--- config.mk ---
export PLATFORM = ihp-sg13g2
export DESIGN_NAME = proj_gfm_collector
export DESIGN_NICKNAME = d
export VERILOG_FILES = /design/src/rtl/proj_gfm_collector.sv
export SDC_FILE = /design/constraint.sdc
export NUM_CORES = 2
export LEC_CHECK = 0
export ABC_CLOCK_PERIOD_IN_PS = 1700
export BUFFER_PORTS_ARGS = -buffer_cell sg13g2_buf_2
export CAP_MARGIN = 25
export CORE_MARGIN = 17
export CORE_UTILIZATION = 45
export DETAILED_ROUTE_END_ITERATION = 6
export HOLD_SLACK_MARGIN = 0.02
export PLACE_DENSITY = 0.72
export SYNTH_ARGS = -nofsm -noshare
export SYNTH_HDL_FRONTEND = slang
export SYNTH_SLANG_ARGS = --single-unit
export TNS_END_PERCENT = 50
--- constraint.sdc ---
create_clock -name clk -period 1.7 [get_ports clk]
set_input_delay 0.255 -clock clk [delete_from_list [all_inputs] [get_ports clk]]
set_output_delay 0.255 -clock clk [all_outputs]
set_load 0.05 [all_outputs]
--- src/rtl/proj_gfm_collector.sv ---
// Reassembles one-hot fragment parts into a packed fragment record
// and restores the unsigned k-mer index from the centred window index.
module proj_gfm_collector #(
    parameter int FRAG_SIZE         = 256,
    parameter int KMER_SIZE         = 16,
    parameter int BASE_LEN          = 2,
    parameter int ONE_HOT_LEN       = 4,
    parameter int FRAG_PART         = 32,
    parameter int FRAG_PART_ONE_HOT = 64,
    parameter int INDICE_LEN        = 8,
    parameter int SIGNED_INDICE_LEN = 9
) (
    input  logic                         clk,
    input  logic                         rst,
    input  logic                         in_valid,
    input  logic                         in_first,
    input  logic [FRAG_PART_ONE_HOT-1:0] in_gfm,
    input  logic [SIGNED_INDICE_LEN-1:0] in_index,
    output logic                         out_valid,
    output logic [FRAG_SIZE*BASE_LEN-1:0] out_fragment,
    output logic [INDICE_LEN-1:0]        out_index,
    output logic                         out_err,
    output logic                         out_abort
);

    localparam int FRAG_LEN_BITS = FRAG_SIZE * BASE_LEN;
    localparam int PARTS         = FRAG_LEN_BITS / FRAG_PART;
    localparam int OFFSET        = (FRAG_SIZE - KMER_SIZE) >> 1;
    localparam int NIBS          = FRAG_PART / BASE_LEN;
    localparam int CW            = (PARTS > 1) ? $clog2(PARTS) : 1;
    localparam int SW            = SIGNED_INDICE_LEN + 1;

    typedef enum logic {IDLE, COLLECT} state_t;

    state_t                       state_q, state_d;
    logic [CW-1:0]                cnt_q, cnt_d;
    logic [FRAG_LEN_BITS-1:0]     asm_q, asm_d;
    logic                         acc_q, acc_d;
    logic [SIGNED_INDICE_LEN-1:0] idx_q, idx_d;
    logic                         valid_q, valid_d;
    logic                         abort_q, abort_d;
    logic [FRAG_LEN_BITS-1:0]     frag_q, frag_d;
    logic [INDICE_LEN-1:0]        oidx_q, oidx_d;
    logic                         oerr_q, oerr_d;

    logic [FRAG_PART-1:0]         dec_part;
    logic                         beat_err;
    logic                         complete;
    logic [SW-1:0]                sum_ext;

    always_comb begin
        dec_part = '0;
        beat_err = 1'b0;
        for (int i = 0; i < NIBS; i++) begin
            unique case (in_gfm[i*ONE_HOT_LEN +: ONE_HOT_LEN])
                4'b0001: dec_part[i*BASE_LEN +: BASE_LEN] = BASE_LEN'(0);
                4'b0010: dec_part[i*BASE_LEN +: BASE_LEN] = BASE_LEN'(1);
                4'b0100: dec_part[i*BASE_LEN +: BASE_LEN] = BASE_LEN'(2);
                4'b1000: dec_part[i*BASE_LEN +: BASE_LEN] = BASE_LEN'(3);
                default: beat_err = 1'b1;
            endcase
        end
    end

    always_comb begin
        state_d  = state_q;
        cnt_d    = cnt_q;
        asm_d    = asm_q;
        acc_d    = acc_q;
        idx_d    = idx_q;
        valid_d  = 1'b0;
        abort_d  = 1'b0;
        frag_d   = frag_q;
        oidx_d   = oidx_q;
        oerr_d   = oerr_q;
        complete = 1'b0;
        if (in_valid) begin
            if (in_first) begin
                // a new part 0 always restarts, dropping any partial window
                abort_d = (state_q == COLLECT);
                asm_d[FRAG_PART-1:0] = dec_part;
                idx_d   = in_index;
                acc_d   = beat_err;
                cnt_d   = CW'(1);
                state_d = COLLECT;
                if (PARTS == 1) complete = 1'b1;
            end else if (state_q == COLLECT) begin
                asm_d[int'(cnt_q)*FRAG_PART +: FRAG_PART] = dec_part;
                acc_d = acc_q | beat_err | (in_index != idx_q);
                cnt_d = cnt_q + CW'(1);
                if (cnt_q == CW'(PARTS - 1)) complete = 1'b1;
            end
        end
        // one extra bit exposes both negative and overflowing sums
        sum_ext = {idx_d[SIGNED_INDICE_LEN-1], idx_d} + SW'(OFFSET);
        if (complete) begin
            valid_d = 1'b1;
            frag_d  = asm_d;
            oidx_d  = sum_ext[INDICE_LEN-1:0];
            oerr_d  = acc_d | (|sum_ext[SW-1:INDICE_LEN]);
            state_d = IDLE;
            cnt_d   = '0;
        end
    end

    always_ff @(posedge clk) begin
        if (rst) begin
            state_q <= IDLE;
            cnt_q   <= '0;
            asm_q   <= '0;
            acc_q   <= 1'b0;
            idx_q   <= '0;
            valid_q <= 1'b0;
            abort_q <= 1'b0;
            frag_q  <= '0;
            oidx_q  <= '0;
            oerr_q  <= 1'b0;
        end else begin
            state_q <= state_d;
            cnt_q   <= cnt_d;
            asm_q   <= asm_d;
            acc_q   <= acc_d;
            idx_q   <= idx_d;
            valid_q <= valid_d;
            abort_q <= abort_d;
            frag_q  <= frag_d;
            oidx_q  <= oidx_d;
            oerr_q  <= oerr_d;
        end
    end

    assign out_valid    = valid_q;
    assign out_abort    = abort_q;
    assign out_fragment = frag_q;
    assign out_index    = oidx_q;
    assign out_err      = oerr_q;

endmodule

---- Yosys cells after proc, flatten, opt, wreduce, memory -nomap -nowiden ----
Cells that the tools add are included.
storage, ports and cells
  word-level logic and storage cells ...... 157
  register bits ........................... 1050
cells by class
  add/sub/neg operators ................... 3
  shift-type cells ........................ 2
  reduce and logical (&&, ||, !) cells .... 22
  equality and inequality tests ........... 66
  bitwise gates (word level) .............. 5
  muxes and demuxes ....................... 49
operators by type and width
  cell                                                                       number
  512-bit 2-to-1 mux                                                         2
  512-bit bitwise mux                                                        1
  32-bit by 33-bit variable shift with 512-bit output, first input constant  1
  32-bit by 33-bit variable part select with 512-bit output                  1
  480-bit 2-to-1 mux                                                         1
  2-bit one-hot mux with 3 select lines                                      16
  4-bit == test, second input constant                                       17
  4-bit by 1-bit == test with 1-bit output, second input constant            16
  4-bit by 2-bit == test with 1-bit output, second input constant            16
  4-bit by 3-bit == test with 1-bit output, second input constant            16
  4-bit OR reduction                                                         16
  9-bit negation with 33-bit output                                          1
  32-bit 2-to-1 mux                                                          1
  1-bit 2-to-1 mux                                                           24
  9-bit 2-to-1 mux                                                           2
  9-bit by 8-bit adder with 10-bit output, second input constant             1
  9-bit inequality test                                                      1
  4-bit 2-to-1 mux                                                           2
  4-bit by 1-bit adder with 4-bit output, second input constant              1
  2-bit AND reduction                                                        2
  2-bit OR reduction                                                         2
  1-bit OR                                                                   3
  3-bit OR reduction                                                         1
  1-bit NOT                                                                  2
  2-bit nonzero test                                                         1

---- Longest topological paths before layout ----
  word-level depth ........................ 24
  gate-level depth with buffers ........... 11

---- Worst setup path before layout ----
OpenSTA, ideal clock, no wires.
  path type ............................... reg-to-reg
  from .................................... register cnt_q[0]
  to ...................................... register frag_q[330] (netlist: out_fragment[330])
  path buffers ............................ 6
  arrival time ............................ 1.158 ns
  path slack .............................. 0.414 ns
  setup time .............................. 0.128 ns
  stages on the path, launching flop included .. 12
  cells stage by stage .................... dfrbpq_1 -> buf_8 -> and3_2 -> buf_8 -> nor2b_2 -> buf_8 -> and2_1 -> buf_8 -> buf_16 -> buf_8 -> nor2_1 -> nor3_2
between the ends
  longest elaborated chain between the ends .. 6
  elaborated cells between the ends (all ways) .. 12
  classes of those cells .................. 1 x add/sub; 1 x eq/ne; 2 x shift; 8 x mux
ends and longest elaborated chain
  item                                                                                                                              RTL line  text
  start, declared                                                                                                                   36        logic [CW-1:0] cnt_q, cnt_d;
  start signal, assigned                                                                                                            120       cnt_q <= cnt_d;
  9-bit negation with 33-bit output                                                                                                 88        asm_d[int'(cnt_q)*FRAG_PART +: FRAG_PART] = dec_part;
  32-bit by 33-bit variable part select with 512-bit output or 32-bit by 33-bit variable shift with 512-bit output (tied branches)  88
  512-bit bitwise mux                                                                                                               88
  512-bit 2-to-1 mux                                                                                                                87        end else if (state_q == COLLECT) begin
  480-bit 2-to-1 mux                                                                                                                78        if (in_first) begin
  512-bit 2-to-1 mux                                                                                                                77        if (in_valid) begin
  end signal, assigned                                                                                                              126       frag_q <= frag_d;
  end, declared                                                                                                                     42        logic [FRAG_LEN_BITS-1:0] frag_q, frag_d;
Parallel ways exist; a longest one is shown, timed or not.
A chain may end at the register's enable or synchronous reset.

---- Final worst setup path ----
  from .................................... register state_q
  to ...................................... register frag_q[396] (netlist: out_fragment[396])
between the ends
  longest elaborated chain between the ends .. 3
  elaborated cells between the ends (all ways) .. 6
  classes of those cells .................. 6 x mux
ends and longest elaborated chain
  item                                                    RTL line  text
  start, declared                                         35        state_t state_q, state_d;
  start signal, assigned                                  119       state_q <= state_d;
  512-bit 2-to-1 mux or 1-bit 2-to-1 mux (tied branches)  87
  480-bit 2-to-1 mux or 1-bit 2-to-1 mux (tied branches)  78
  512-bit 2-to-1 mux or 1-bit 2-to-1 mux (tied branches)  77
Parallel ways exist; a longest one is shown, timed or not.

==> qor.yml <==
run_status:
  status: "finished with violations"
  violations: "fanout limit"
critical_path:
  worst-path-max-fanout: 7
  critPathArrivalTime_ps: 1930
  worst_setup_path_end_kind: "flop"
  cpPeakStageDelay_ps: 240
  startpoint_type: "flop"
  criticalPathCategory: "reg2reg"
  worst_path_max_delay_cell: "dfrbpq_1"
  cp_cell_sequence: "buf_8, nor2b_2, nand4_1, buf_4, buf_2, buf_1, nand2_1, o21ai_1, nor2_1, nor3_2"
  path_buf_inv: 4
  cp.required_ps: 1980
  cp_top_family: "simple AND/OR/NAND/NOR gates"
placement:
  dp_hpwl_mm: 170
  port_buffers: 599
  dpl_worst_slack_ps: -93.8
  place.gp.congestion: 0.621
sta:
  period_share_pct: 97.3
  setup_ws_ps: 46.4
  hold_viol: 0
  max_freq_ghz: 0.605
  worstMarginPinSlew_ps: 346
  setup_violations: 0
  rsz0062_at_grt: "true"
  drv_slew: 0
  slew_headroom_pct: 86.2
  drv_fanout: 1
  fin_worst_skew_ps: 16.3
  fin_crit_ps: 1650
  hold_slack_ps: 160
clock_tree:
  tritoncts: "done"
  clock_latency_ps: 410
  clk_pin_slew_ps: 30
  cts.sinks: 1018
  clockRootBuffer: "buf_16"
  clk_path_buf_depth: 4
  htree_levels: 5
  cts_buffers: 177
floorplanning:
  die_width_um: 467
  core_area_um2: 186000
  pin_count: 600
  n_tap_cell: 0
  initial_core_util_pct: 45.3
  die_h_um: 467
  rows: 114
  die_area_um2: 218000
final_layout:
  final_net_count: 6974
  layout-drive-gt1-share_pct: 17.7
  fin_util_pct: 57.4
  num_antenna_cells: 0
  areaGrowthSynthToFinish_pct: 26.7
global_routing:
  antenna_found_initial: 3
  grt_start_max_net_pins: 17
  grt_pass1_vias: 38200
  grt_pass1_wl_mm: 305
  grtUsageTotal_pct: 12.3
  gr-total-overflow: 0
synthesis:
  yosys_warnings: 1
  avgSynthCellArea_um2: 17.7
  netlist_top_cells_area: "dfrbpq_1 (59%), nor2_1 (8.4%), a21oi_1 (5.9%), nand2_1 (5.0%), nor3_2 (3.1%)"
  seq_area_frac_synth_pct: 59.0
  ys.flop_type: "dfrbpq_1"
  synth_common_cells: "dfrbpq_1 (1,018), nor2_1 (978), nand2_1 (577)"
  synth.largest_area_cell: "dfrbpq_1"
  ys_seq_elements: 1018
  synthCells: 4771
  yosys.cell_count.top_type: "dfrbpq_1"
  synth.distinct_cells: 36
  yosysTopAreaCellShare_pct: 59.0
  syn_area_um2: 84500
detailed_routing:
  metal2_length_mm: 108
  drt-initial-drc-count: 2281
  ant_nets: 0
  routedWlPerCell_um: 30.9
  totalWireLength_mm: 213
  drcViolationCount: 0
  viasPerCell: 5.43
  vias: 37500
  drt-pass1-iter-count: 5
  wl_metal3_mm: 98.6
  wl_metal4_mm: 6.12
power:
  ir_drop_mv: 15.0
  total_power_mw: 56.7
  power.leakage_nw: 5590
  p_per_area_nw_per_um2: 529
hold_path:
  hold_path.class: "in2reg"
run:
  cap_violations: 0
[cell type report]
type                            count  area [µm²]
Fill cell                        9827       79400
Sequential cell                  1018       49900
Multi-Input combinational cell   3275       28800
Timing Repair Buffer             1402       12900
Clock buffer                      178        8070
Tie cell                         1018        7390
Inverter                            5        29.0
[cells in the final DEF, fill, tap and decap left out, drive strengths merged]
cell type    instances
a21oi              548
a221oi               3
a22oi               15
and2                 5
and3                 2
buf               1578
dfrbpq            1018
dlygate4sd3          2
inv                  5
mux2                10
nand2              587
nand2b              32
nand3              178
nand3b               4
nand4               12
nor2              1003
nor2b              269
nor3               203
nor4                 6
o21ai              273
or2                 39
or3                 23
tiehi             1018
xnor2               38
xor2                25
[through the flow]
step           instance area, µm²  cells  TNS (ps)
2_1_floorplan               91800   5788         0
3_3_place_gp                98800   6709     -1850
3_5_place_dp                98800   6711     -1870
4_1_cts                    107000   6892     -22.4
5_1_grt                    107000   6896     -36.5
6_report                   107000   6896         0
[metal layers]
metal,track usage (%),share of wire [%],vias to the layer above
Metal1,-,-,19600
Metal2,29.1,51,17100
Metal3,20.7,46,781
Metal4,0.175,2.9,13
Metal5,0,0.067,-
[sequential cells by signal, indices dropped and copies added, names as in the netlist]
signal and flops:
out_fragment 512, asm_q 480, idx_q 9, out_index 8
cnt_q 4, acc_q 1, out_abort 1, out_err 1
out_valid 1, state_q 1
[report_power, final]
group          switching (mW)  internal (mW)  total, mW
clock network            7.54           15.2       22.8
registers              0.0140           32.5       32.5
logic                    1.01          0.351       1.36
total                    8.56           48.1       56.7
[timing repair]
action,4_1_cts,5_1_grt
hold endpoints to repair,2,0
pin swaps,2,11
setup buffers,1,4
endpoints found under the setup margin,22,102
gates resized for setup,2,20
hold buffers,2,0
[kinds of logic after synthesis]
group           count (synthesis)  synth area share [%]
xor+xnor                       63                  1.08
other cells                     1               0.00859
flops                        1018                  59.0
simple gates                 2363                  23.7
mux                            10                 0.215
compound gates                839                  9.07
buf+inv                       477                  6.88
[final timing paths]
kind	startpoint	to	slack [ps]	depth (start not counted)
hold / removal	in_index[2]	idx_q[2]$_SDFF_PP0_	160	3
setup / recovery	state_q$_SDFFE_PP0P_	out_fragment[396]$_SDFFE_PP0P_	50	10
setup reg to reg	state_q$_SDFFE_PP0P_	out_fragment[396]$_SDFFE_PP0P_	50	10
hold reg to reg	out_fragment[99]$_SDFFE_PP0P_	out_fragment[99]$_SDFFE_PP0P_	290	2
[tightest hold or removal path, cell delays in order]
cell and delay (ps):
buf_2 70, mux2_1 130, nor2b_1 80
(Power assumes the default switching activity.)
